$ cat src/rtl/booth_pkg.sv
// Shared definitions for the Booth multiplier accumulator back end.
package booth_pkg;

    // Width of the signed product delivered by the Booth multiplier.
    localparam int unsigned PROD_W = 16;

    // Default accumulator and term-counter widths.
    localparam int unsigned ACC_W_DEF = 24;
    localparam int unsigned CNT_W_DEF = 8;

    typedef enum logic [1:0] {
        IDLE  = 2'd0,
        ACCUM = 2'd1,
        DONE  = 2'd2
    } acc_state_t;

endpackage

$ cat src/rtl/booth_acc_add.sv
// Combinational signed add of a sign-extended product into the accumulator.
// Detects signed overflow; with BOOTH_ACC_SAT_EN defined the result clamps to
// the signed limit in the direction of the addend, otherwise it wraps.
module booth_acc_add
    import booth_pkg::*;
#(
    parameter int unsigned ACC_W = ACC_W_DEF
) (
    input  logic [ACC_W-1:0]  acc,
    input  logic [PROD_W-1:0] prod,
    output logic [ACC_W-1:0]  sum,
    output logic              ovf
);

    logic [ACC_W-1:0] addend;
    logic [ACC_W-1:0] raw;

    // Sign-extend the product, add, and flag overflow from the operand/result signs.
    always_comb begin
        addend = {{(ACC_W - PROD_W){prod[PROD_W-1]}}, prod};
        raw    = acc + addend;
        ovf    = (acc[ACC_W-1] == addend[ACC_W-1]) && (raw[ACC_W-1] != acc[ACC_W-1]);
`ifdef BOOTH_ACC_SAT_EN
        if (ovf) begin
            // Both operands share a sign on overflow, so the addend sign picks the limit.
            sum = addend[ACC_W-1] ? {1'b1, {(ACC_W - 1){1'b0}}}
                                  : {1'b0, {(ACC_W - 1){1'b1}}};
        end else begin
            sum = raw;
        end
`else
        sum = raw;
`endif
    end

endmodule

$ cat src/rtl/booth_acc.sv
// Signed multiply-accumulate back end for the 8x8 radix-4 Booth multiplier.
// Sums a programmed number of 16-bit products into an ACC_W-bit accumulator
// and strobes acc_valid for one cycle when the run completes.
// Optional saturation: define BOOTH_ACC_SAT_EN (see booth_acc_add).
module booth_acc
    import booth_pkg::*;
#(
    parameter int unsigned ACC_W = ACC_W_DEF,
    parameter int unsigned CNT_W = CNT_W_DEF
) (
    input  logic              CLK,
    input  logic              RST,
    input  logic              start,
    input  logic [CNT_W-1:0]  num_terms,
    input  logic              prod_valid,
    input  logic [PROD_W-1:0] prod,
    output logic              prod_ready,
    output logic [ACC_W-1:0]  acc_out,
    output logic              acc_valid,
    output logic              busy,
    output logic              ovf
);

    acc_state_t       state_q, state_d;
    logic [CNT_W-1:0] remaining_q, remaining_d;
    logic [ACC_W-1:0] acc_q, acc_d;
    logic             ovf_q, ovf_d;

    logic [ACC_W-1:0] add_sum;
    logic             add_ovf;

    booth_acc_add #(
        .ACC_W (ACC_W)
    ) u_add (
        .acc  (acc_q),
        .prod (prod),
        .sum  (add_sum),
        .ovf  (add_ovf)
    );

    // State, counter and accumulator registers with synchronous reset.
    always_ff @(posedge CLK) begin
        if (RST) begin
            state_q     <= IDLE;
            remaining_q <= '0;
            acc_q       <= '0;
            ovf_q       <= 1'b0;
        end else begin
            state_q     <= state_d;
            remaining_q <= remaining_d;
            acc_q       <= acc_d;
            ovf_q       <= ovf_d;
        end
    end

    // Next-state logic: start only counts in IDLE; DONE lasts a single cycle.
    always_comb begin
        state_d     = state_q;
        remaining_d = remaining_q;
        acc_d       = acc_q;
        ovf_d       = ovf_q;
        unique case (state_q)
            IDLE: begin
                if (start) begin
                    remaining_d = num_terms;
                    acc_d       = '0;
                    ovf_d       = 1'b0;
                    state_d     = (num_terms == '0) ? DONE : ACCUM;
                end
            end
            ACCUM: begin
                // prod_ready is high throughout ACCUM, so valid alone means accept.
                if (prod_valid) begin
                    acc_d       = add_sum;
                    ovf_d       = ovf_q | add_ovf;
                    remaining_d = remaining_q - CNT_W'(1);
                    if (remaining_q == CNT_W'(1)) begin
                        state_d = DONE;
                    end
                end
            end
            DONE: begin
                state_d = IDLE;
            end
            default: begin
                state_d = IDLE;
            end
        endcase
    end

    // Outputs decode the registered state only.
    always_comb begin
        prod_ready = (state_q == ACCUM);
        acc_valid  = (state_q == DONE);
        busy       = (state_q != IDLE);
        acc_out    = acc_q;
        ovf        = ovf_q;
    end

endmodule
$ cat config.mk
export PLATFORM = asap7
export DESIGN_NAME = booth_acc
export DESIGN_NICKNAME = d
export VERILOG_FILES = /design/src/rtl/booth_pkg.sv /design/src/rtl/booth_acc_add.sv /design/src/rtl/booth_acc.sv
export SDC_FILE = /design/constraint.sdc
export NUM_CORES = 1
export LEC_CHECK = 0
export BUFFER_PORTS_ARGS = -buffer_cell BUFx2_ASAP7_75t_R
export CORE_UTILIZATION = 40
export CORNER = WC
export DETAILED_ROUTE_END_ITERATION = 12
export PLACE_DENSITY = 0.59
export SLEW_MARGIN = 20
export SYNTH_ARGS = -nofsm -noshare
export SYNTH_HDL_FRONTEND = slang
export SYNTH_HIERARCHICAL = 1
export SYNTH_MINIMUM_KEEP_SIZE = 0
export SYNTH_SLANG_ARGS = --single-unit
$ cat constraint.sdc
# times in ps, capacitances in fF
create_clock -name CLK -period 962 [get_ports CLK]
set_clock_uncertainty 15 [all_clocks]
set_input_delay 48.1 -clock CLK [delete_from_list [all_inputs] [get_ports CLK]]
set_output_delay 48.1 -clock CLK [all_outputs]
set_load 2 [all_outputs]
* Word-level counts from Yosys, hierarchy flattened *
Index checks and enable logic that the tools add are counted.

cells by class
  add/sub/neg operators = 2
  eq/ne operators = 8
  multiplexer cells = 14
  bitwise gates (word level) = 1
  reduce and logical (&&, ||, !) cells = 7

operator list
  operator                                                                 count
  24-bit 2-to-1 mux                                                        2
  24-bit case mux with 2 select lines                                      1
  24-bit adder                                                             1
  8-bit 2-to-1 mux                                                         2
  8-bit case mux with 2 select lines                                       1
  8-bit by 1-bit == test with 1-bit output, second input constant          1
  8-bit logical NOT                                                        1
  2-bit 2-to-1 mux                                                         4
  8-bit by 1-bit subtractor with 8-bit output, second input constant       1
  3-bit AND reduction                                                      2
  2-bit inequality test, second input constant                             2
  2-bit case mux with 2 select lines                                       1
  2-bit nonzero test                                                       2
  2-bit by 1-bit == test with 1-bit output, second input constant          1
  2-bit == test, second input constant                                     1
  2-bit logical NOT                                                        1
  1-bit 2-to-1 mux                                                         2
  2-bit by 1-bit inequality test with 1-bit output, second input constant  1
  1-bit case mux with 2 select lines                                       1
  1-bit == test                                                            1
  1-bit logical AND                                                        1
  1-bit inequality test                                                    1
  1-bit OR                                                                 1

storage, ports and cells
  register bits after elaboration = 35
  logic and storage cells = 36

* Longest topological paths before layout *
Gate-level depths: netlist of run 1.

  depth in word-level cells = 6
  mapped depth = 12
  gate-level depth less buffers = 12

* By module *
The synthesis of run 1 kept the hierarchy.

modules (own cells, without submodules)
  module         times used  cells an instance  area an instance (um^2)
  booth_acc      1           228                27.600
  booth_acc_add  1           220                25.530

* Worst setup path after synthesis of run 1 *
OpenSTA, ideal clock, no wires.

  path type = register -> register
  start point = reg acc_q[3] (netlist: acc_out[3])
  end point = reg ovf_q (netlist: ovf)
  arrival = 542.1 ps
  required time = 919.4 ps
  path slack = 377.4 ps
  stages on the path, launching flop included = 12
  clock period less this slack = 584.6 ps
  cell sequence = DFFHQNx1 INVx1 XOR2x1 AND5x2 AOI211x1 AOI211x1 OA21x2 AND5x1 AO21x2 AO21x1 OA211x2 BUFx2

between the ends
  word-level cells in the longest chain between the ends = 6

ends and longest elaborated chain
  element                             line                 source
  from (decl)                         booth_acc.sv:26      logic [ACC_W-1:0] acc_q, acc_d;
  from (signal assigned)              booth_acc.sv:46      acc_q <= '0;
  from (signal assigned)              booth_acc.sv:51      acc_q <= acc_d;
  24-bit adder                        booth_acc_add.sv:21  raw = acc + addend;
  1-bit inequality test               booth_acc_add.sv:22  ovf = (acc[ACC_W-1] == addend[ACC_W-1]) && (raw[ACC_W-1] != acc[ACC_W-1]);
  1-bit logical AND                   booth_acc_add.sv:22
  via add_ovf                         booth_acc.sv:30      logic add_ovf;
  1-bit OR                            booth_acc.sv:75      ovf_d = ovf_q | add_ovf;
  1-bit 2-to-1 mux                    booth_acc.sv:73      if (prod_valid) begin
  1-bit case mux with 2 select lines  booth_acc.sv:62      unique case (state_q)
  to (signal assigned)                booth_acc.sv:52      ovf_q <= ovf_d;
  to (decl)                           booth_acc.sv:27      logic ovf_q, ovf_d;

The timed path passes the listed nets, and every way through them passes these cells. The select of a mux whose other input is x is not followed.
A chain may end at the register's enable or synchronous reset.

* Worst setup path in the final report of run 1 *
  start point = reg acc_q[16] (netlist: acc_out[16])
  end point = reg acc_q[22] (netlist: acc_out[22])

between the ends
  word-level cells in the longest chain between the ends = 3

ends and longest elaborated chain
  element                              line                 source
  24-bit adder                         booth_acc_add.sv:21
  via add_sum[22]                      booth_acc.sv:29      logic [ACC_W-1:0] add_sum;
  24-bit 2-to-1 mux                    booth_acc.sv:73
  24-bit case mux with 2 select lines  booth_acc.sv:62

The timed path passes the listed nets, and every way through them passes these cells. The select of a mux whose other input is x is not followed.

==> results.json, run 1 <==
{
  "synthTopCellsByArea": "DFFHQNx1 19%, OA21x2 13%, AND2x2 8.7%",
  "multi_input_area_um2": 38.35,
  "synth.cell_area_um2": 53.13,
  "ctsResizeCount": 0,
  "fin_setup_tns_ps": 0,
  "ir_drop_uv": 527.3,
  "r2r-end": "acc_out[22]$_SDFFE_PP0P_",
  "clockBufferDepth": 2,
  "r2r_cells": 10,
  "p_per_area_mw_per_mm2": 1917,
  "finalInstanceArea_um2": 58.44,
  "cp.depth": 10,
  "synth_nets": 477,
  "clockRootBuffer": "BUFx4",
  "initial_core_util_pct": 40.93,
  "crit_path_start_kind": "flip-flop",
  "drt-pass1-iter-count": 3,
  "via_per_inst": 7.079,
  "finalCritPeriodShare_pct": 60.86,
  "hold_violations": 0,
  "placed_area_um2": 57.40,
  "period_needed_ps": 585.5,
  "worst-slew-pin-transition_ps": 222.8,
  "utilization_pct": 45.01,
  "nFillCells": 717,
  "cp_num_buf_inv": 1,
  "maxCapViolCount": 0,
  "timing.fmax_mhz": 1708,
  "hold_buffers": 3,
  "static-leakage-power_nw": 766.4,
  "yosys_most_used_dff": "DFFHQNx1",
  "grt_start_max_net_pins": 37,
  "post-route-drc-count": 0,
  "diodes": 0,
  "cp.required_ps": 1013,
  "synthTopCellsByCount": "66 x OA21x2, 53 x AND2x2, 47 x INVx1",
  "ant_nets": 0,
  "ys_ff_latch": 35,
  "row_count": 42,
  "crit_path_end": "acc_out[22]$_SDFFE_PP0P_",
  "slew_violations": 0,
  "async_reset_ff_share_pct": 0,
  "yosysTopAreaCell": "DFFHQNx1",
  "clock_latency_ps": 84,
  "cts_setup_buffers": 0,
  "cts_tree": "done",
  "io_buffer_count": 55,
  "die_h_um": 13.52,
  "r2r_setup_slack_ps": 377,
  "yosysSeqAreaShare_pct": 19.21,
  "dieArea_um2": 182.9,
  "nNetsFinal": 516,
  "hpwl_um": 794.1,
  "grt_pass1_vias": 3767,
  "crit_type": "flip-flop to flip-flop",
  "synth_cell_type_count": 48,
  "slew_headroom_pct": 30.38,
  "syn_to_final_growth_pct": 9.988,
  "crit_chain": "INVx1, AO211x2, AO21x1, OA21x2, AO221x1, OR4x1, OA21x2, AND5x1, AND2x2, OA21x2",
  "finalWirelength_um": 1085,
  "clkSinkCount": 35,
  "pin_count": 56,
  "cp_slowest_cell": "DFFHQNx1",
  "syn-instance-count": 448,
  "ys_warn_count": 33,
  "htreeDepth": 2,
  "crit_path_max_fanout": 13,
  "r2r-start": "acc_out[16]$_SDFFE_PP0P_",
  "grt_pass1_wl_um": 1720,
  "path_delay_family": "compound AO/OA/AOI/OAI gates",
  "rsz0062_at_grt": "false",
  "overflow": 0,
  "numCtsBuffers": 5,
  "cp-end-kind": "flip-flop",
  "vias": 4049,
  "core_um2": 129.8,
  "regArea_um2": 10.21,
  "avgRoutedWirePerCell_um": 1.897,
  "grt.total_usage_pct": 7.344,
  "clkSlewWorstSetupHoldPaths_ps": 36,
  "gp_congestion": 0.5237,
  "cpPeakStageDelay_ps": 77,
  "run_status": "finished clean",
  "avgSynthCellArea_um2": 0.1186,
  "critPathArrivalTime_ps": 637,
  "layout-drive-gt1-share_pct": 54.71,
  "crit_path_frequent_cell": "OA21x2",
  "hold_path_class": "input pin to flip-flop",
  "die_w_um": 13.52,
  "synth.most_common_cell": "OA21x2",
  "critPathLaunch": "acc_out[16]$_SDFFE_PP0P_",
  "synthDominantCellAreaShare_pct": 19.21,
  "hold_depth": 3,
  "drt_iter0_drc": 94,
  "setup_violations": 0
}
-- area by class of cell --
class | instances | share of cell area [%]
Inverter | 49 | 3.718
Clock buffer | 8 | 1.397
Tap cell | 84 | 4.192
Multi-Input combinational cell | 335 | 65.62
Sequential cell | 35 | 17.47
Timing Repair Buffer | 61 | 7.610
-- registers in the layout (all words and copies together), names as in the netlist --
| signal | cells |
|---|---|
| state_q | 2 |
| remaining_q | 8 |
| acc_out | 24 |
| ovf | 1 |
-- worst min path at each step --
stage	startpoint	endpoint
2_1_floorplan	RST	state_q[0]$_SDFFE_PP0P_
3_3_place_gp	RST	state_q[0]$_SDFFE_PP0P_
3_5_place_dp	RST	state_q[0]$_SDFFE_PP0P_
4_1_cts	start	ovf$_SDFFE_PP0P_
5_1_grt	start	ovf$_SDFFE_PP0P_
6_report	start	ovf$_SDFFE_PP0P_
-- metrics by stage --
stage	power (mW)	setup WS (ps)	hold slack, ps	cells
6_report	0.1120	376.5	9.305	572
3_5_place_dp	0.08937	378.5	66.16	561
3_3_place_gp	0.08921	381.7	65.90	561
4_1_cts	0.1126	377.3	8.967	572
5_1_grt	0.1161	350.9	6.906	572
2_1_floorplan	0.08339	377.4	26.10	448
-- cells by family after synthesis --
group	share of synthesized area, %
AO/OA/AOI/OAI	30.10
XOR/XNOR	13.14
adder cells (fa/ha/maj)	3.595
buffers and inverters	8.617
flip-flops	19.21
AND/OR/NAND/NOR	25.33
-- layer usage --
layer  global-route usage [%]  vias up  routed length (µm)
M6                          0        0                   0
M2                      17.04     2212                 452
M3                      14.25      167                 520
M1                          -     1635                   -
M7                          0        -                   0
M4                      2.274       35                  80
M5                      2.216        0                  32
-- where the power goes --
group | total, mW | leakage (nW) | switching (mW) | internal [mW]
clock network | 0.0237 | 13.0 | 0.0126 | 0.0111
logic | 0.0483 | 661 | 0.0228 | 0.0248
registers | 0.0401 | 92.0 | 0.00233 | 0.0376
-- worst register-to-register path, delay by kind of cell, from the launching register on --
family                 cells  stage delay, ps
and+or+nand+nor            3             123
DFF                        1              77
AOI/OAI and AO/OA          6             277
buffers and inverters      1              77
-- cell usage in the layout, fill, tap and decap left out, types with 3 or more instances in the layout --
cell type,n
AND2x2,53
AND3x1,16
AND4x1,11
AND5x1,5
AO21x1,28
AO221x1,3
AO32x1,6
AOI211x1,4
AOI21x1,7
BUFx2,62
BUFx4,5
DFFHQNx1,35
INVx1,47
MAJx2,13
NAND2x1,9
NAND3x1,4
NOR2x1,7
OA211x2,8
OA21x2,66
OAI21x1,5
OR2x2,4
OR3x1,9
OR4x1,10
XNOR2x1,4
XNOR2x2,15
XOR2x2,22
Power figures use the tool's default switching activity.
==> inputs of run 2 (changes only) <==
- PLACE_DENSITY: 0.59 -> 0.61
- clock period: 962 -> 510 ps (I/O delays scaled with it)
==> run 2 against run 1 <==
  * Routed wire length is 8.4% higher
  * Utilization is 4.4 points higher
  * Global-route usage is 0.72 points higher
  * Combinational power is 110% higher
  * Final area is 9.8% higher
  * The run now ends with setup timing unresolved
  * Non-clock buffer count is 66 higher
  * Maximum frequency is 6.9% higher
  * First-iteration DRC count is 22% higher
  * Hold slack worse by 1.6 ps
  * Sequential share of layout area is 1.6 points lower
  * Total power is 110% higher
==> results.json, run 2 (same netlist as run 1, synthesis figures left out) <==
{
  "clockBufferDepth": 2,
  "pre_cts_slack_ps": -38.43,
  "via_per_inst": 6.829,
  "overflow": 0,
  "finalInstanceArea_um2": 64.18,
  "htreeDepth": 2,
  "p_switching_mw": 0.07442,
  "syn_to_final_growth_pct": 20.80,
  "hpwl_um": 873.8,
  "ant_nets": 0,
  "finalPower_mw": 0.2362,
  "hold_path_class": "input pin to flip-flop",
  "grt_pass1_vias": 4099,
  "crit_type": "flip-flop to flip-flop",
  "core_um2": 129.8,
  "clockRootBuffer": "BUFx4",
  "pin_count": 56,
  "placed_area_um2": 61.66,
  "swShare_pct": 31.51,
  "r2r-start": "acc_out[0]$_SDFFE_PP0P_",
  "nNetsFinal": 582,
  "p_seq_share_pct": 31.6,
  "cp-end-kind": "flip-flop",
  "layout_commonest_cell": "BUFx2",
  "grt.total_usage_pct": 8.065,
  "drt_iter0_drc": 115,
  "avgRoutedWirePerCell_um": 1.843,
  "die_h_um": 13.52,
  "final_cell_mix": "115 x BUFx2, 66 x OA21x2, 52 x AND2x2, 40 x INVx1, 35 x DFFHQNx1",
  "post-route-drc-count": 0,
  "hold_violations": 0,
  "period_needed_ps": 547.5,
  "clkSinkCount": 35,
  "cp.required_ps": 560,
  "drt-pass1-iter-count": 4,
  "p_per_area_mw_per_mm2": 3680,
  "worst-slew-pin-transition_ps": 155.2,
  "dieArea_um2": 182.9,
  "critPathArrivalTime_ps": 598,
  "slew_headroom_pct": 51.49,
  "vias": 4357,
  "p_comb_share_pct": 42.4,
  "p_clk_share_pct": 26.0,
  "ir_drop_uv": 1611,
  "cts_tree": "done",
  "hp-start": "start",
  "clock_latency_ps": 84,
  "fin_setup_tns_ps": -266.0,
  "grt_pass1_wl_um": 1892,
  "grt_start_max_net_pins": 27,
  "rsz0062_at_grt": "true",
  "intPower_mw": 0.1608,
  "largest_reg_flops": 24,
  "slew_violations": 0,
  "violations": "setup timing",
  "critPathLaunch": "acc_out[0]$_SDFFE_PP0P_",
  "utilization_pct": 49.44,
  "clkSlewWorstSetupHoldPaths_ps": 37,
  "layout-drive-gt1-share_pct": 61.37,
  "io_buffer_count": 55,
  "setup_violations": 11,
  "finalWirelength_um": 1176,
  "initial_core_util_pct": 40.93,
  "numCtsBuffers": 5,
  "crit_path_start_kind": "flip-flop",
  "timing.fmax_mhz": 1827,
  "fin_ws_ps": -37.49,
  "static-leakage-power_nw": 919.7,
  "maxCapViolCount": 0,
  "row_count": 42,
  "run_status": "finished, violations left",
  "gp_congestion": 0.5390,
  "diodes": 0,
  "crit_path_max_fanout": 8,
  "finalCritPeriodShare_pct": 107.4,
  "die_w_um": 13.52
}
run 2: cell count changes in the layout (fill, tap and decap cells not counted), sizes merged:
cell	before	now
BUF	69	135
run 2: final cells by class:
cell class	instances	area (µm²)
Clock buffer	8	1.225
Fill cell	693	65.64
Inverter	49	2.274
Multi-Input combinational cell	335	38.40
Sequential cell	35	10.21
Tap cell	84	2.449
Timing Repair Buffer	127	9.623
run 2: final timing paths:
check / end / slack [ps] / depth (start not counted)
setup reg to reg: acc_out[14]$_SDFFE_PP0P_ / -37 / 12
hold reg to reg: remaining_q[7]$_SDFFE_PP0P_ / 101 / 2
setup / recovery: acc_out[14]$_SDFFE_PP0P_ / -37 / 12
hold / removal: ovf$_SDFFE_PP0P_ / 8 / 4
run 2: per-stage QoR:
step           std cells  hold slack (ps)
2_1_floorplan        448            3.503
3_3_place_gp         613            44.29
3_5_place_dp         613            45.59
4_1_cts              634            5.584
5_1_grt              638            5.391
6_report             638            7.666
run 2: timing repair:
action,in CTS,in global routing
hold buffers,8,0
gates resized for setup,0,2
pin swaps,14,21
endpoints found under the hold margin,6,0
setup buffers,5,5
setup endpoints to repair,12,16
run 2: power groups by stage:
| stage | Clock [mW] | Combinational (mW) | Sequential (mW) |
|---|---|---|---|
| after global routing | 0.0648 | 0.105 | 0.0748 |
| after floorplan | 0 | 0.0803 | 0.0766 |
| after global placement | 0 | 0.0970 | 0.0771 |
| final | 0.0615 | 0.100 | 0.0746 |
| after detailed placement | 0 | 0.0978 | 0.0771 |
| after CTS | 0.0627 | 0.0996 | 0.0745 |
run 2: per-layer routing:
metal	wire length (µm)	vias up	global-route usage, %
M7	0	-	0
M6	0	0	0
M2	472	2348	17.53
M1	-	1767	-
M4	83	37	2.429
M5	33	0	2.031
M3	586	205	17.00
run 2: worst max-delay path: stages, from the launching register on:
cell	delay (ps)
DFFHQNx1	85
INVx2	18
AND2x4	32
FAx1	39
INVx1	22
MAJx2	41
MAJx2	46
AOI22x1	27
OAI21x1	46
AO21x1	48
XOR2x2	49
AND2x2	28
OA21x2	30
==> inputs of run 3 (changes only) <==
--- a/constraint.sdc
+++ b/constraint.sdc
@@ -4,3 +4,3 @@
 set_input_delay 25.5 -clock CLK [delete_from_list [all_inputs] [get_ports CLK]]
 set_output_delay 25.5 -clock CLK [all_outputs]
-set_load 2 [all_outputs]
+set_load 10 [all_outputs]
==> run 3 against run 2 <==
  * The flow still finishes with violations (setup timing)
  * Clock-buffer cell count shrank 2
  * Register-to-register slack better by 3 ps
  * Setup slack better by 3.2 ps
  * Sequential cell count unchanged
  * Routed wire length is 3.0% lower
  * Via count shrank 1.7%
  * Global-route usage is 0.23 points lower
  * Critical path depth is the same
  * Critical path type unchanged
==> results.json, run 3 (same netlist as run 1, synthesis figures left out) <==
{
  "crit_path_frequent_cell": "MAJx2",
  "hold_violations": 0,
  "finalInstanceArea_um2": 63.69,
  "crit_path_end": "acc_out[18]$_SDFFE_PP0P_",
  "layout_commonest_cell": "BUFx2",
  "initial_core_util_pct": 40.93,
  "fin_ws_ps": -34.28,
  "final_cell_mix": "106 x BUFx2, 66 x OA21x2, 52 x AND2x2, 35 x DFFHQNx1, 28 x AO21x1",
  "r2r-start": "acc_out[0]$_SDFFE_PP0P_",
  "hold_path_class": "input pin to flip-flop",
  "worst-slew-pin-transition_ps": 144.1,
  "slew_violations": 0,
  "maxCapViolCount": 0,
  "crit_chain": "INVx3, AND2x4, FAx1, INVx1, MAJx2, MAJx2, AOI22x1, OAI21x1, NAND2x1, AND5x1, AND2x2, OA21x2",
  "cp.required_ps": 562,
  "pre_cts_slack_ps": -32.02,
  "critPathArrivalTime_ps": 596,
  "clockRootBuffer": "BUFx4",
  "nNetsFinal": 570,
  "clkSlewWorstSetupHoldPaths_ps": 42,
  "drt-pass1-iter-count": 4,
  "grt_start_max_net_pins": 27,
  "r2r_cells": 12,
  "gp_congestion": 0.5263,
  "clkSinkCount": 35,
  "grt.total_usage_pct": 7.835,
  "slew_headroom_pct": 54.98,
  "fin_setup_tns_ps": -226.9,
  "finalWirelength_um": 1141,
  "row_count": 42,
  "dieArea_um2": 182.9,
  "crit_path_start_kind": "flip-flop",
  "io_buffer_count": 55,
  "setup_violations": 11,
  "cp-end-kind": "flip-flop",
  "rsz0062_at_grt": "true",
  "crit_path_max_fanout": 8,
  "cp_slowest_cell": "DFFHQNx1",
  "grt_pass1_wl_um": 1847,
  "utilization_pct": 49.06,
  "hold_ws_ps": 4.286,
  "clock_latency_ps": 87,
  "timing.fmax_mhz": 1837,
  "via_per_inst": 6.839,
  "core_um2": 129.8,
  "static-leakage-power_nw": 921.4,
  "pin_count": 56,
  "placed_area_um2": 61.34,
  "hpwl_um": 870.4,
  "crit_type": "flip-flop to flip-flop",
  "critPathLaunch": "acc_out[0]$_SDFFE_PP0P_",
  "period_needed_ps": 544.3,
  "p_per_area_mw_per_mm2": 3790,
  "cts_tree": "done",
  "htreeDepth": 2,
  "largest_reg_flops": 24,
  "r2r_setup_slack_ps": -34,
  "cpPeakStageDelay_ps": 90,
  "die_h_um": 13.52,
  "drt_iter0_drc": 82,
  "clockBufferDepth": 2,
  "diodes": 0,
  "overflow": 0,
  "post-route-drc-count": 0,
  "avgRoutedWirePerCell_um": 1.823,
  "ant_nets": 0,
  "layout-drive-gt1-share_pct": 63.10,
  "grt_pass1_vias": 4047,
  "numCtsBuffers": 5,
  "ir_drop_uv": 1638,
  "vias": 4281,
  "violations": "setup timing",
  "die_w_um": 13.52,
  "finalCritPeriodShare_pct": 106.7,
  "run_status": "finished, violations left",
  "syn_to_final_growth_pct": 19.87,
  "r2r-end": "acc_out[18]$_SDFFE_PP0P_"
}
[run 3: changes by cell type in the layout (fill, tap and decap cells not counted), moves of 2 or more]
cell	delta
BUFx6f	+2
BUFx2	-9
INVx5	+2
INVx4	+4
INVx3	+5
INVx1	-14
INVx2	+5
BUFx3	-6
[run 3: power by group]
part / switching, mW / internal (mW) / total [mW]
registers: 0.00386 / 0.0708 / 0.0748
clock network: 0.0274 / 0.0313 / 0.0588
logic: 0.0546 / 0.0523 / 0.108
[run 3: final cells by class]
type | count | area (µm²)
clock buffers | 6 | 0.9477
clock inverters | 2 | 0.2041
well taps | 84 | 2.449
fillers | 690 | 66.13
inverters | 49 | 2.668
multi-input cells | 335 | 38.40
flip-flops and latches | 35 | 10.21
repair buffers | 115 | 8.806
[run 3: layer usage]
| layer | track usage, % | wire (µm) |
|---|---|---|
| M7 | 0 | 0 |
| M6 | 0 | 0 |
| M5 | 2.147 | 34 |
| M4 | 2.296 | 76 |
| M3 | 15.92 | 557 |
| M2 | 17.65 | 473 |
[run 3: worst max-delay path, delay by kind of cell (launching register included)]
| family | cells | cell delay, ps |
|---|---|---|
| AO/OA/AOI/OAI | 3 | 102 |
| adder cells (fa/ha/maj) | 3 | 123 |
| buffers and inverters | 2 | 38 |
| flip-flops | 1 | 90 |
| AND/OR/NAND/NOR | 4 | 154 |
[run 3: stage by stage]
stage	power (mW)	cells
6_report	0.2413	626
5_1_grt	0.2492	626
4_1_cts	0.2422	625
3_5_place_dp	0.1835	602
3_3_place_gp	0.1828	602
2_1_floorplan	0.1664	448
[run 3: worst min path at each step]
stage          slack [ps]  start                       to  cells after the start
6_report                4  start         ovf$_SDFFE_PP0P_                      4
5_1_grt                 3  start         ovf$_SDFFE_PP0P_                      4
4_1_cts                 2  start         ovf$_SDFFE_PP0P_                      4
3_5_place_dp           43    RST  state_q[0]$_SDFFE_PP0P_                      2
3_3_place_gp           44    RST  state_q[0]$_SDFFE_PP0P_                      2
2_1_floorplan           4    RST  state_q[0]$_SDFFE_PP0P_                      1
[run 3: repair_timing]
item                                   in CTS  in global routing
cloned                                      0                  0
pin swaps                                  16                 13
setup buffers                               6                  2
resized for setup                           1                  1
hold buffers                                9                  0
endpoints found under the hold margin       6                  0
setup endpoints to repair                  12                 15
